<file path="config.mk">
export PLATFORM = ihp-sg13g2
export DESIGN_NAME = alu_share_arb
export DESIGN_NICKNAME = d
export VERILOG_FILES = /design/src/rtl/alu_share_arb.sv
export SDC_FILE = /design/constraint.sdc
export NUM_CORES = 1
export LEC_CHECK = 0
export BUFFER_PORTS_ARGS = -buffer_cell sg13g2_buf_2
export CORE_MARGIN = 20
export CORE_UTILIZATION = 28
export CTS_CLUSTER_DIAMETER = 30
export DETAILED_ROUTE_END_ITERATION = 7
export PLACE_DENSITY = 0.49
export SKIP_LAST_GASP = 1
export SLEW_MARGIN = 10
export SYNTH_ARGS = -nofsm -noshare
export SYNTH_HDL_FRONTEND = slang
export SYNTH_SLANG_ARGS = --single-unit
</file>
<file path="constraint.sdc">
create_clock -name clk -period 2.45 [get_ports clk]
set_input_delay 0.49 -clock clk [delete_from_list [all_inputs] [get_ports clk]]
set_output_delay 0.49 -clock clk [all_outputs]
set_load 0.02 [all_outputs]
</file>
<file path="src/rtl/alu_share_arb.sv">
// alu_share_arb
//   Arbiter/sequencer in front of the shared 32-bit combinational ALU.
//   Two requesters (0: fetch path, 1: execute path) offer operations over
//   valid/ready. One operation is granted at a time: the operands are latched,
//   the ALU is evaluated for exactly one cycle (EXEC), and the result/flags
//   are held on the response port until the consumer takes them (RESP).
//
//   Ports
//     clk, reset            clock, synchronous active-low reset
//     req{0,1}_valid/_a/_b/_ctrl/_ready   requester handshakes
//       ctrl: 000 ADD, 001 SUB, 010 AND, 011 ORR, 100 MUL, 101-111 illegal
//     alu_a/_b/_ctrl        operands/op to the ALU (from op registers)
//     alu_result/_flags     ALU result and flags {N,Z,C,V}
//     rsp_valid/_ready      response handshake
//     rsp_id/_result/_flags/_err   captured response
//
//   Build option
//     ALU_SHARE_RR_EN  defined: round-robin on contention.
//                      undefined: requester 0 has fixed priority.
module alu_share_arb (
  input  logic        clk,
  input  logic        reset,
  input  logic        req0_valid,
  input  logic [31:0] req0_a,
  input  logic [31:0] req0_b,
  input  logic [2:0]  req0_ctrl,
  output logic        req0_ready,
  input  logic        req1_valid,
  input  logic [31:0] req1_a,
  input  logic [31:0] req1_b,
  input  logic [2:0]  req1_ctrl,
  output logic        req1_ready,
  output logic [31:0] alu_a,
  output logic [31:0] alu_b,
  output logic [2:0]  alu_ctrl,
  input  logic [31:0] alu_result,
  input  logic [3:0]  alu_flags,
  output logic        rsp_valid,
  input  logic        rsp_ready,
  output logic        rsp_id,
  output logic [31:0] rsp_result,
  output logic [3:0]  rsp_flags,
  output logic        rsp_err
);

  typedef enum logic [1:0] {IDLE = 2'd0, EXEC = 2'd1, RESP = 2'd2} state_t;

  typedef struct packed {
    logic        id;
    logic [2:0]  ctrl;
    logic [31:0] a;
    logic [31:0] b;
  } op_t;

  state_t state_q, state_d;
  op_t    op_q;
  logic   accept, gnt_vld, gnt_id, op_illegal;

`ifdef ALU_SHARE_RR_EN
  // Grant history only matters for round-robin.
  logic   last_grant_q;
`endif

  // RESP with rsp_ready doubles as an accept point, giving one op per 2 cycles.
  assign accept  = (state_q == IDLE) || ((state_q == RESP) && rsp_ready);
  // reset gates the grant so no ready is shown while reset is held.
  assign gnt_vld = reset && accept && (req0_valid || req1_valid);

  always_comb begin
`ifdef ALU_SHARE_RR_EN
    if (req0_valid && req1_valid) gnt_id = ~last_grant_q;
    else                          gnt_id = ~req0_valid;
`else
    gnt_id = ~req0_valid;
`endif
  end

  assign op_illegal = (op_q.ctrl > 3'd4);

  // ALU is driven straight from the op registers; illegal codes are parked on ADD.
  assign alu_a    = op_q.a;
  assign alu_b    = op_q.b;
  assign alu_ctrl = op_illegal ? 3'd0 : op_q.ctrl;

  // ---- FSM: state register
  always_ff @(posedge clk) begin
    if (!reset) state_q <= IDLE;
    else        state_q <= state_d;
  end

  // ---- FSM: next state
  always_comb begin
    state_d = state_q;
    case (state_q)
      IDLE:    if (gnt_vld) state_d = EXEC;
      EXEC:    state_d = RESP;
      RESP:    if (rsp_ready) state_d = gnt_vld ? EXEC : IDLE;
      default: state_d = IDLE;
    endcase
  end

  // ---- FSM: outputs
  always_comb begin
    req0_ready = gnt_vld && !gnt_id;
    req1_ready = gnt_vld &&  gnt_id;
    rsp_valid  = (state_q == RESP);
  end

  // ---- op registers and response capture
  always_ff @(posedge clk) begin
    if (!reset) begin
      op_q         <= '0;
      rsp_id       <= 1'b0;
      rsp_result   <= '0;
      rsp_flags    <= '0;
      rsp_err      <= 1'b0;
`ifdef ALU_SHARE_RR_EN
      last_grant_q <= 1'b1;  // so requester 0 wins the first contention
`endif
    end else begin
      if (gnt_vld) begin
        op_q.id   <= gnt_id;
        op_q.ctrl <= gnt_id ? req1_ctrl : req0_ctrl;
        op_q.a    <= gnt_id ? req1_a    : req0_a;
        op_q.b    <= gnt_id ? req1_b    : req0_b;
`ifdef ALU_SHARE_RR_EN
        last_grant_q <= gnt_id;
`endif
      end
      if (state_q == EXEC) begin
        rsp_id     <= op_q.id;
        rsp_result <= op_illegal ? 32'd0 : alu_result;
        rsp_flags  <= op_illegal ? 4'd0  : alu_flags;
        rsp_err    <= op_illegal;
      end
    end
  end

endmodule

</file>
Word-level counts from Yosys, hierarchy flattened

Cells that the tools add are included.

Memories kept: 0
Flip-flop bits (word level): 108
Logic and storage cells: 34
Output and inout port bits: 108
Bits in latches: 0
RAM bits: 0
Memory bits (read-only): 0

$add $sub $neg: 0
Shifts and indexed selects: 0
Muxes and demuxes: 10
Magnitude comparators: 1
Equal/unequal tests: 4
Reduce and logical (&&, ||, !) cells: 9
Bitwise logic cells: 1
Multipliers: 0
Divide/modulo/power cells: 0

Operator list:

| operator             | count |
|---|---|
| $mux W32             | 3 |
| $mux W3              | 2 |
| $pmux W2 S3          | 1 |
| $logic_and A1 B1 Y1  | 5 |
| $mux W2              | 2 |
| $mux W4              | 1 |
| $gt A3 B3 Y1 const B | 1 |
| $eq A2 B1 Y1 const B | 1 |
| $eq A2 B2 Y1 const B | 1 |
| $logic_not A2 Y1     | 1 |
| $logic_or A1 B1 Y1   | 2 |
| $ne A2 B1 Y1 const B | 1 |
| $ne A2 B2 Y1 const B | 1 |
| $reduce_and A2 Y1    | 1 |
| $mux W1              | 1 |
| $not A1 Y1           | 1 |

Depth between registers and ports, before layout

Gate-level depths: netlist (run 1).

Depth in word-level cells: 8
Gate-level depth with buffers: 6
Gate-level depth less buffers: 3

Worst setup path after synthesis (run 1)

Ideal clock, no wire load.

Path type: input -> output
Start point: input reset
End point: output req0_ready
Setup slack: 0.852 ns
Path buffers: 3
Arrival time: 1.108 ns
Cell stages on the path: 6
Path through: buf_8 -> inv_8 -> nor4_2 -> buf_8 -> buf_16 -> and2_1

Cells in the longest elaborated chain, start to end: 3

RTL lines:

| what                             | RTL line | RTL |
|---|---|---|
| from (decl)                      | 22       | `input logic reset,` |
| $logic_and A1 B1 Y1 (2 in a row) | 67       | `assign gnt_vld = reset && accept && (req0_valid \|\| req1_valid);` |
| $logic_and A1 B1 Y1              | 104      | `req0_ready = gnt_vld && !gnt_id;` |
| to (decl)                        | 27       | `output logic req0_ready,` |

No other way between the ends.

Worst setup path in the final report (run 1)

Start point: input req0_valid
End point: output req1_ready

Cells in the longest elaborated chain, start to end: 3
Elaborated cells on any way between the ends: 4
Classes of those cells: bitwise (1); reduce/logical (3)

RTL lines:

| what                  | RTL line | RTL |
|---|---|---|
| from (decl)           | 23       | `input logic req0_valid,` |
| $logic_or A1 B1 Y1    | 67       |  |
| $logic_and A1 B1 Y1   | 67       |  |
| $logic_and A1 B1 Y1 * | 105      | `req1_ready = gnt_vld && gnt_id;` |
| to (decl)             | 32       | `output logic req1_ready,` |

Mark *: on every way between the ends. The rest lies on a longest branch, timed or not.

==> results.cfg, run 1 <==
[drt]
post_route_drc = 0
dr.first_iter.drc_count = 133
detailedRoute.firstPassIterationCount = 4
totalWireLength_um = 25600
vias_per_cell = 4.73
drtAntennaViolNets = 0
dr_total_vias = 4263
detail_route.wl_per_cell_um = 28.5

[die]
number_of_top_level_design_ports = 283
tapCellCount = 0
die_y_um = 234
dieArea_mm2 = 0.0550
die_width_um = 234
placementRows = 50
starting_utilization_of_the_core_area_pct = 28.9
coreArea_mm2 = 0.0367

[setup_path]
timing.setup.critical_path_class = input port to output pin
path_common_cell = sg13g2_buf_2
cp_top_family = simple AND/OR/NAND/NOR gates
timing.critical_path.slowest_stage_cell = sg13g2_nor4_2
worstPathRequired_ns = 1.96
crit_arrival_ns = 1.31
path_cells = buf_2 -> nor2_2 -> nor4_2 -> and2_1 -> buf_2
crit_path_end_kind = output pin
critPathLaunchType = input port
critPathBufInv = 2
cp_slowest_stage_delay_ns = 0.35
critical_path_peak_fanout = 8

[cells_and_area]
final_layout_size_suffix_gt1_share_pct = 33.7
num-nets-final = 1074
area_growth_syn_to_layout_pct = 31.3
nFillCells = 2350
most-common-layout-cells = 284 x sg13g2_buf_2, 136 x sg13g2_mux2_1, 108 x sg13g2_dfrbpq_1, 108 x sg13g2_tiehi, 70 x sg13g2_and2_1
layout_commonest_cell = sg13g2_buf_2
post-route-util_pct = 37.9
antenna-diode-count = 0
cell_area_after_layout_mm2 = 0.0139

[synth]
ys.warnings.count = 1
syn-cell-area_mm2 = 0.0106
yosys_register_bits = 108
syn-mean-instance-area_um2 = 19.5
synth_flop_cell = sg13g2_dfrbpq_1
synth.area.mux_share_pct = 23.3
simple_gate_share_of_the_synthesized_area_pct = 10.3
postSynthCellCount = 544
synth_comb_area_leader = multiplexers
post_synth_xor_area_fraction_pct = 0
synth_sequential_area_ratio_pct = 50.0
ys_types = 23
synth_compound_gate_area_share_pct = 3.34

[clock_network]
cts_resized = 0
post_cts_hold_buffer_count = 0
cts_sinks = 108
cts_tree = done
cts-buffers-inserted = 17
clock_tree.root_cell = sg13g2_buf_8
worstSkewPairLatency_ns = 0.30
clock_path_buffers = 2
clk_pin_slew_worst_paths_ns = 0.03
post_cts.repair.setup_buffers = 0
cts-htree-levels = 4

[sta]
max_slew_headroom_at_the_worst_pin_pct = 79.8
final-hold-violation-count = 0
finalCritPeriodShare_pct = 73.4
final.setup_skew_ns = 0.00547
layout_min_cycle_time_ns = 1.80
grt_setup_unrepaired = false
totalNegativeSetupSlack_ns = 0
max_fanout_violation_count = 1
transition_time_at_the_pin_with_the_least_slew_margin_ns = 0.507
max_freq_mhz = 556
maxSlewViolCount = 0
setup_violations = 0

[place]
dp_hpwl_um = 21700
place.port_buffers = 282
routability_cong = 0.595
post_dp_cell_area_mm2 = 0.0131

[worst_hold_path]
hold_path.class = register to register

[job]
max-cap-violations = 0

[global_route]
grt_overflow_total = 0
grt_antenna_before_repair = 0
vias_in_the_first_global_route = 4905
largest_net_degree_at_the_start_of_global_routing = 17
grt_first_pass_wirelength_um = 36500
grt_util_all_layers_pct = 6.17

[pwr]
power_per_cell_area_mw_per_mm2 = 345
vdd_drop_max_v = 0.00735
power.total_mw = 4.80
p_leak_nw = 1500

[run_status]
failed_checks = max-fanout violations
status = finished, violations left
per-layer routing:
layer   track usage (%)  wire length (um)  up-vias
Metal5                0                 0        -
Metal4                0                78        0
Metal3             11.0             12500       10
Metal2             14.0             13000     1818
Metal1                -                 -     2435
flip-flops by register name, indices dropped and copies added (netlist names):
name / flops
alu_a: 32
alu_b: 32
op_q: 4
rsp_err: 1
rsp_flags: 4
rsp_id: 1
rsp_result: 32
state_q: 2
stage by stage:
step	hold WS [ns]	cells	setup WS (ns)
after detailed placement	0.281	880	0.536
final	0.284	901	0.651
after CTS	0.289	901	0.574
after global routing	0.298	901	0.515
after global placement	0.277	880	0.559
after floorplan	0.328	651	0.852
cells in the mapped netlist (all sizes together), types with 2 or more instances:
master	number	share of area (%)
a21oi	2	0.17
and2	70	6.0
buf	101	11
dfrbpq	108	50
inv	40	2.2
mux2	136	23
nand2b	2	0.17
nand3	36	3.1
nor2	2	0.17
nor2b	4	0.34
o21ai	37	3.2
worst register-to-register path, stage delays in order (launching register included):
cell             delay [ns]
sg13g2_dfrbpq_1        0.19
sg13g2_nor2b_1         0.09
sg13g2_nor4_2          0.32
sg13g2_buf_2           0.22
sg13g2_buf_1           0.24
sg13g2_mux2_1          0.21
final cells by class:
class	instances	area, um^2	share of cell area, %
clock buffer	17	749	5.39
timing repair buffer	330	2910	20.9
tie	108	784	5.64
sequential	108	5290	38.1
clock inverter	4	21.8	0.157
inverter	40	230	1.66
multi-input combinational	294	3910	28.2
power by group:
group	total [mW]	internal (mW)	switching, mW
clock	1.50	0.982	0.512
combinational	0.660	0.336	0.324
sequential	2.64	2.59	0.0504
final timing paths:
check | from | endpoint | slack, ns | cells after the start
worst max register to register | state_q[1] | alu_b[10] | 1.07 | 5
worst min register to register | rsp_result[4] | rsp_result[4] | 0.28 | 2
worst min-delay path | rsp_result[4] | rsp_result[4] | 0.28 | 2
worst max-delay path | req0_valid | req1_ready | 0.65 | 5
cell families after synthesis:
kind of cell,Yosys count
other,1
buffers and inverters,141
AOI/OAI and AO/OA,39
and+or+nand+nor,119
DFF,108
muxes,136
No activity file was read; power rests on OpenSTA's default activity.
==> run 2, diff against run 1 <==
--- a/config.mk
+++ b/config.mk
@@ -5,12 +5,13 @@
 export SDC_FILE = /design/constraint.sdc
 export NUM_CORES = 1
 export LEC_CHECK = 0
+export ABC_AREA = 1
 export BUFFER_PORTS_ARGS = -buffer_cell sg13g2_buf_2
 export CORE_MARGIN = 20
 export CORE_UTILIZATION = 28
 export CTS_CLUSTER_DIAMETER = 30
 export DETAILED_ROUTE_END_ITERATION = 7
-export PLACE_DENSITY = 0.49
+export PLACE_DENSITY = 0.5
 export SKIP_LAST_GASP = 1
 export SLEW_MARGIN = 10
 export SYNTH_ARGS = -nofsm -noshare
==> constraint.sdc (replaced) <==
create_clock -name clk -period 1.6 [get_ports clk]
set_input_delay 0.32 -clock clk [delete_from_list [all_inputs] [get_ports clk]]
set_output_delay 0.32 -clock clk [all_outputs]
set_load 0.02 [all_outputs]
==> run 2 against run 1 <==
Effect of this change: the run still ends with max-fanout violations unresolved; cell count up 43%; die area up 9.9%; synthesized area up 12%; register-to-register slack worse by 0.68 ns; hold slack worse by 0.091 ns; count of clock-buffer cells in the layout unchanged; via count up 39%; critical path depth up 1; sequential power up 51%.
==> results.cfg, run 2 <==
[sta]
totalNegativeSetupSlack_ns = 0
transition_time_at_the_pin_with_the_least_slew_margin_ns = 0.329
max_freq_mhz = 718
finalWorstSetupSlack_ns = 0.206
final.setup_skew_ns = 0.00260
grt_setup_unrepaired = false
layout_min_cycle_time_ns = 1.39
max_fanout_violation_count = 1
setup_violations = 0
hold_slack_ns = 0.193
maxSlewViolCount = 0
finalCritPeriodShare_pct = 87.1
max_slew_headroom_at_the_worst_pin_pct = 86.9
final-hold-violation-count = 0

[clock_network]
cts-buffers-inserted = 17
clock_tree.root_cell = sg13g2_buf_8
cts_sinks = 108
clk_pin_slew_worst_paths_ns = 0.03
cts-htree-levels = 4
clock_path_buffers = 2
cts_tree = done
cts_resized = 0
worstSkewPairLatency_ns = 0.30

[worst_hold_path]
min_path_cells = 3
hold_path.class = input port to register

[setup_path]
crit_arrival_ns = 1.07
critical_path_peak_fanout = 7
crit_path_end_kind = output pin
critPathLaunchType = register
worstPathRequired_ns = 1.28
timing.setup.critical_path_class = register to output pin
r2r.worst_path.cells = 10

[pwr]
pwr-share-clk_pct = 31.4
power.total_mw = 7.46
share_comb_of_total_power_pct = 15.2
p_leak_nw = 1650
vdd_drop_max_v = 0.00803
seq_power_share_pct = 53.4
net-switching-power_mw = 1.52
cell_internal_pwr_mw = 5.94
power_per_cell_area_mw_per_mm2 = 477
netSwitchingFraction_pct = 20.3

[cells_and_area]
nFillCells = 2823
area_growth_syn_to_layout_pct = 32.0
num-nets-final = 1464
post_layout_nonfiller_instances = 1291
seq_area_mm2 = 0.00529
cell_area_after_layout_mm2 = 0.0156
area_of_the_multi_input_gates_mm2 = 0.00505
final_layout_size_suffix_gt1_share_pct = 26.6
post-route-util_pct = 38.0
layout_commonest_cell = sg13g2_buf_2
antenna-diode-count = 0
most-common-layout-cells = 288 x sg13g2_buf_2, 254 x sg13g2_nand2_1, 191 x sg13g2_nor2b_1, 108 x sg13g2_dfrbpq_1, 108 x sg13g2_tiehi

[drt]
metal3_length_um = 15100
detailedRoute.firstPassIterationCount = 4
dr.first_iter.drc_count = 150
drtAntennaViolNets = 0
post_route_drc = 0
detail_route.wl_per_cell_um = 24.2
vias_per_cell = 4.58
wl_metal2_um = 16000
dr_total_vias = 5914
metal4RoutedLength_um = 153
totalWireLength_um = 31200

[synth]
netlist_top_cells_count = 254 x sg13g2_nand2_1, 191 x sg13g2_nor2b_1, 108 x sg13g2_dfrbpq_1, 92 x sg13g2_buf_1, 73 x sg13g2_inv_1
synthTopCellsByArea = sg13g2_dfrbpq_1 45%, sg13g2_nand2_1 16%, sg13g2_nor2b_1 15%, sg13g2_buf_1 5.6%, sg13g2_nand3_1 5.2%
postSynthCellCount = 906
syn-cell-area_mm2 = 0.0119
synth_flop_cell = sg13g2_dfrbpq_1
synth_sequential_area_ratio_pct = 44.6
ys_types = 19
syn-mean-instance-area_um2 = 13.1
yosys_register_bits = 108
yosysMostFrequentCell = sg13g2_nand2_1
synth_top_area_share_pct = 44.6
netlist.top_cell.by_area = sg13g2_dfrbpq_1
ys.warnings.count = 1

[die]
tapCellCount = 0
die_y_um = 246
die_width_um = 246
number_of_top_level_design_ports = 283
placementRows = 53
starting_utilization_of_the_core_area_pct = 28.8
dieArea_mm2 = 0.0604
coreArea_mm2 = 0.0412

[global_route]
largest_net_degree_at_the_start_of_global_routing = 17
grt_antenna_before_repair = 0
grt_overflow_total = 0
vias_in_the_first_global_route = 6498
grt_first_pass_wirelength_um = 46700
grt_util_all_layers_pct = 6.90

[run_status]
failed_checks = max-fanout violations
status = finished, violations left

[job]
max-cap-violations = 0

[place]
dp_hpwl_um = 26100
preCtsSetupSlack_ns = 0.157
place.port_buffers = 282
routability_cong = 0.609
numPlacedInstances = 1265
post_dp_cell_area_mm2 = 0.0148
## run 2: cell types whose count changed after synthesis, moves of 11 or more
cell and delta:
sg13g2_nor2b_1 +187, sg13g2_nand2_1 +253, sg13g2_buf_4 +11, sg13g2_inv_1 +34
sg13g2_nand2_2 +23, sg13g2_mux2_1 -136, sg13g2_o21ai_1 -36, sg13g2_a21oi_1 +37
sg13g2_buf_1 +12, sg13g2_and2_1 -70, sg13g2_nand3_1 +32
## run 2: critical path: stages (launching register included)
cell             delay (ns)
sg13g2_dfrbpq_1        0.22
sg13g2_inv_1           0.06
sg13g2_nand2_2         0.05
sg13g2_nor2_2          0.11
sg13g2_nand2_2         0.14
sg13g2_nor2_1          0.08
sg13g2_buf_2           0.12
## run 2: layout make-up
type,instances,area share (%)
Sequential cell,108,33.8
Clock buffer,17,4.79
Inverter,73,2.54
Clock inverter,4,0.139
Tie cell,108,5.01
Timing Repair Buffer,380,21.4
Multi-Input combinational cell,601,32.3
## run 2: path summary, 6_finish.rpt
check / start / slack [ns] / endpoint
worst max-delay path: state_q[0] / 0.21 / req1_ready
worst min-delay path: alu_result[26] / 0.19 / rsp_result[26]
worst max register to register: state_q[0] / 0.39 / alu_b[19]
worst min register to register: rsp_err / 0.29 / rsp_err
## run 2: timing repair
| action | CTS | global route |
|---|---|---|
| endpoints found under the setup margin | 0 | 1 |
| hold buffers | 0 | 0 |
| hold endpoints to repair | 0 | 0 |
| setup buffers | 0 | 5 |
## run 2: cells by family (layout without fill, tap and decap cells)
| group | count (synthesis) | count (layout) | synth area share, % |
|---|---|---|---|
| and+or+nand+nor | 561 | 561 | 39.6 |
| AOI/OAI and AO/OA | 40 | 40 | 3.06 |
| buffers and inverters | 196 | 474 | 12.7 |
| other | 1 | 108 | 0.0612 |
| DFF | 108 | 108 | 44.6 |
## run 2: routing by layer
layer | track usage (%) | part of all wire [%] | vias to the layer above
Metal2 | 16.0 | 51 | 2481
Metal4 | 0 | 0.49 | 0
Metal3 | 12.0 | 48 | 14
Metal5 | 0 | 0 | -
Metal1 | - | - | 3419
## run 2: power by group through the flow
stage / Combinational, mW / Clock [mW] / Sequential (mW)
floorplan: 0.720 / 0 / 4.03
global placement: 1.15 / 0 / 4.02
detailed placement: 1.15 / 0 / 4.02
CTS: 1.15 / 2.42 / 3.99
global route: 1.27 / 2.53 / 4.00
finish: 1.13 / 2.34 / 3.99
==> run 3, diff against run 2 <==
--- a/config.mk
+++ b/config.mk
@@ -11,7 +11,7 @@
 export CORE_UTILIZATION = 28
 export CTS_CLUSTER_DIAMETER = 30
 export DETAILED_ROUTE_END_ITERATION = 7
-export PLACE_DENSITY = 0.5
+export PLACE_DENSITY = 0.48
 export SKIP_LAST_GASP = 1
 export SLEW_MARGIN = 10
 export SYNTH_ARGS = -nofsm -noshare
==> constraint.sdc (replaced) <==
create_clock -name clk -period 1.5 [get_ports clk]
set_input_delay 0.3 -clock clk [delete_from_list [all_inputs] [get_ports clk]]
set_output_delay 0.3 -clock clk [all_outputs]
set_load 0.02 [all_outputs]
==> run 3 against run 2 <==
Effect of this change: the run still ends with max-fanout violations unresolved; die area stayed put; count of clock-buffer cells in the layout stayed put; first-iteration DRC count increased by 35%; sequential power grew 6.5%; clock power rose by 6%; total power is 6.6% higher; highest routed layer is now Metal5; routed wire length is 1.6% lower; core utilization is 0.16 points higher; critical endpoint is now req0_ready; clock skew up 0.0019 ns.
==> results.cfg, run 3 (same netlist as run 2, synthesis figures left out) <==
[clock_network]
cts-buffers-inserted = 17
clock_path_buffers = 2
clk_pin_slew_worst_paths_ns = 0.03
cts_sinks = 108
worstSkewPairLatency_ns = 0.30
cts_tree = done
clock_tree.root_cell = sg13g2_buf_8
cts-htree-levels = 4

[sta]
hold_slack_ns = 0.169
transition_time_at_the_pin_with_the_least_slew_margin_ns = 0.248
max_slew_headroom_at_the_worst_pin_pct = 90.1
max_freq_mhz = 716
setup_violations = 0
finalCritPeriodShare_pct = 93.1
totalNegativeSetupSlack_ns = 0
final-hold-violation-count = 0
layout_min_cycle_time_ns = 1.40
grt_setup_unrepaired = true
max_fanout_violation_count = 1
final.setup_skew_ns = 0.00450
maxSlewViolCount = 0

[place]
dp_hpwl_um = 25800
place.port_buffers = 282
routability_cong = 0.607

[drt]
metal4RoutedLength_um = 153
metal3_length_um = 14800
totalWireLength_um = 30700
vias_per_cell = 4.62
drtAntennaViolNets = 0
dr_total_vias = 5972
post_route_drc = 0
detail_route.wl_per_cell_um = 23.7
wl_metal2_um = 15700
dr.first_iter.drc_count = 202
detailedRoute.firstPassIterationCount = 4

[cells_and_area]
post-route-util_pct = 38.2
layout_commonest_cell = sg13g2_buf_2
antenna-diode-count = 0
area_growth_syn_to_layout_pct = 32.5
num-nets-final = 1466
most-common-layout-cells = 300 x sg13g2_buf_2, 254 x sg13g2_nand2_1, 191 x sg13g2_nor2b_1, 108 x sg13g2_dfrbpq_1, 108 x sg13g2_tiehi
nFillCells = 2759
final_layout_size_suffix_gt1_share_pct = 27.7

[pwr]
share_comb_of_total_power_pct = 15.3
cell_internal_pwr_mw = 6.35
seq_power_share_pct = 53.4
p_leak_nw = 1660
vdd_drop_max_v = 0.0113
power_per_cell_area_mw_per_mm2 = 506
net-switching-power_mw = 1.61
netSwitchingFraction_pct = 20.2
pwr-share-clk_pct = 31.2

[die]
placementRows = 53
dieArea_mm2 = 0.0604
coreArea_mm2 = 0.0412
die_width_um = 246
die_y_um = 246
tapCellCount = 0
starting_utilization_of_the_core_area_pct = 28.8
number_of_top_level_design_ports = 283

[setup_path]
worst_r2r_endpoint = alu_b[26]
startpoint_of_the_worst_slack_reg_to_reg_timing_path = state_q[0]
crit_path_end_kind = output pin
r2r.worst_path.cells = 10
crit_arrival_ns = 1.10
critical_path_peak_fanout = 7
worstPathRequired_ns = 1.20
r2r_setup_slack_ns = 0.28
critPathLaunchType = register
timing.setup.critical_path_class = register to output pin
setup.worst_path.end = req0_ready
timing.critical_path.from = state_q[0]

[job]
max-cap-violations = 0

[global_route]
grt_overflow_total = 0
grt_first_pass_wirelength_um = 45800
vias_in_the_first_global_route = 6581
grt_antenna_before_repair = 0
largest_net_degree_at_the_start_of_global_routing = 17
grt_util_all_layers_pct = 6.76

[worst_hold_path]
hold_path.class = input port to register

[run_status]
failed_checks = max-fanout violations
status = finished, violations left
-- run 3: cell type report --
cell class | instances | area (um^2) | area share, %
sequential | 108 | 5290 | 33.7
multi-input combinational | 601 | 5050 | 32.2
timing repair buffer | 382 | 3410 | 21.7
tie | 108 | 784 | 4.99
clock buffer | 17 | 749 | 4.77
inverter | 73 | 397 | 2.53
clock inverter | 4 | 21.8 | 0.139
-- run 3: worst min-delay path by stage --
stage | startpoint | endpoint | slack (ns) | cells past startpoint
finish | alu_flags[2] | rsp_flags[2] | 0.17 | 3
global route | alu_result[8] | rsp_result[8] | 0.13 | 3
CTS | alu_flags[2] | rsp_flags[2] | 0.12 | 3
detailed placement | rsp_err | rsp_err | 0.29 | 2
global placement | rsp_err | rsp_err | 0.28 | 2
floorplan | op_q[67] | op_q[67] | 0.29 | 2
-- run 3: through the flow --
stage	area, um^2	setup WS [ns]	total power, mW	cells
2_1_floorplan	12600	0.296	5.07	1013
3_3_place_gp	14900	0.153	5.52	1267
3_5_place_dp	14900	0.145	5.52	1267
4_1_cts	15700	0.0255	8.06	1288
5_1_grt	15700	-0.0347	8.29	1293
6_report	15700	0.104	7.95	1293
-- run 3: worst max-delay path, cell delays in order (launching register included) --
cell and delay [ns]:
sg13g2_dfrbpq_1 0.21, sg13g2_inv_1 0.05, sg13g2_nand2_2 0.05, sg13g2_nor2_2 0.10, sg13g2_buf_8 0.11, sg13g2_nand3_1 0.11, sg13g2_inv_1 0.05, sg13g2_buf_2 0.11
-- run 3: what timing repair did --
| action | in CTS | in global routing |
|---|---|---|
| hold buffers | 0 | 0 |
| hold endpoints to repair | 0 | 0 |
| setup buffers | 0 | 5 |
| setup endpoints to repair | 0 | 2 |
| resized for setup | 0 | 1 |
-- run 3: power by group through the flow --
| stage | clock, mW | combinational, mW | sequential [mW] |
|---|---|---|---|
| finish | 2.48 | 1.22 | 4.25 |
| CTS | 2.57 | 1.24 | 4.25 |
| global placement | 0 | 1.24 | 4.28 |
| floorplan | 0 | 0.768 | 4.30 |
| detailed placement | 0 | 1.23 | 4.29 |
| global route | 2.66 | 1.37 | 4.27 |
-- run 3: routing by layer --
layer,part of all wire [%],vias to the layer above,track usage (%)
Metal1,-,3428,-
Metal2,51,2514,15.4
Metal3,48,28,12.0
Metal4,0.50,2,0
Metal5,0.046,-,0
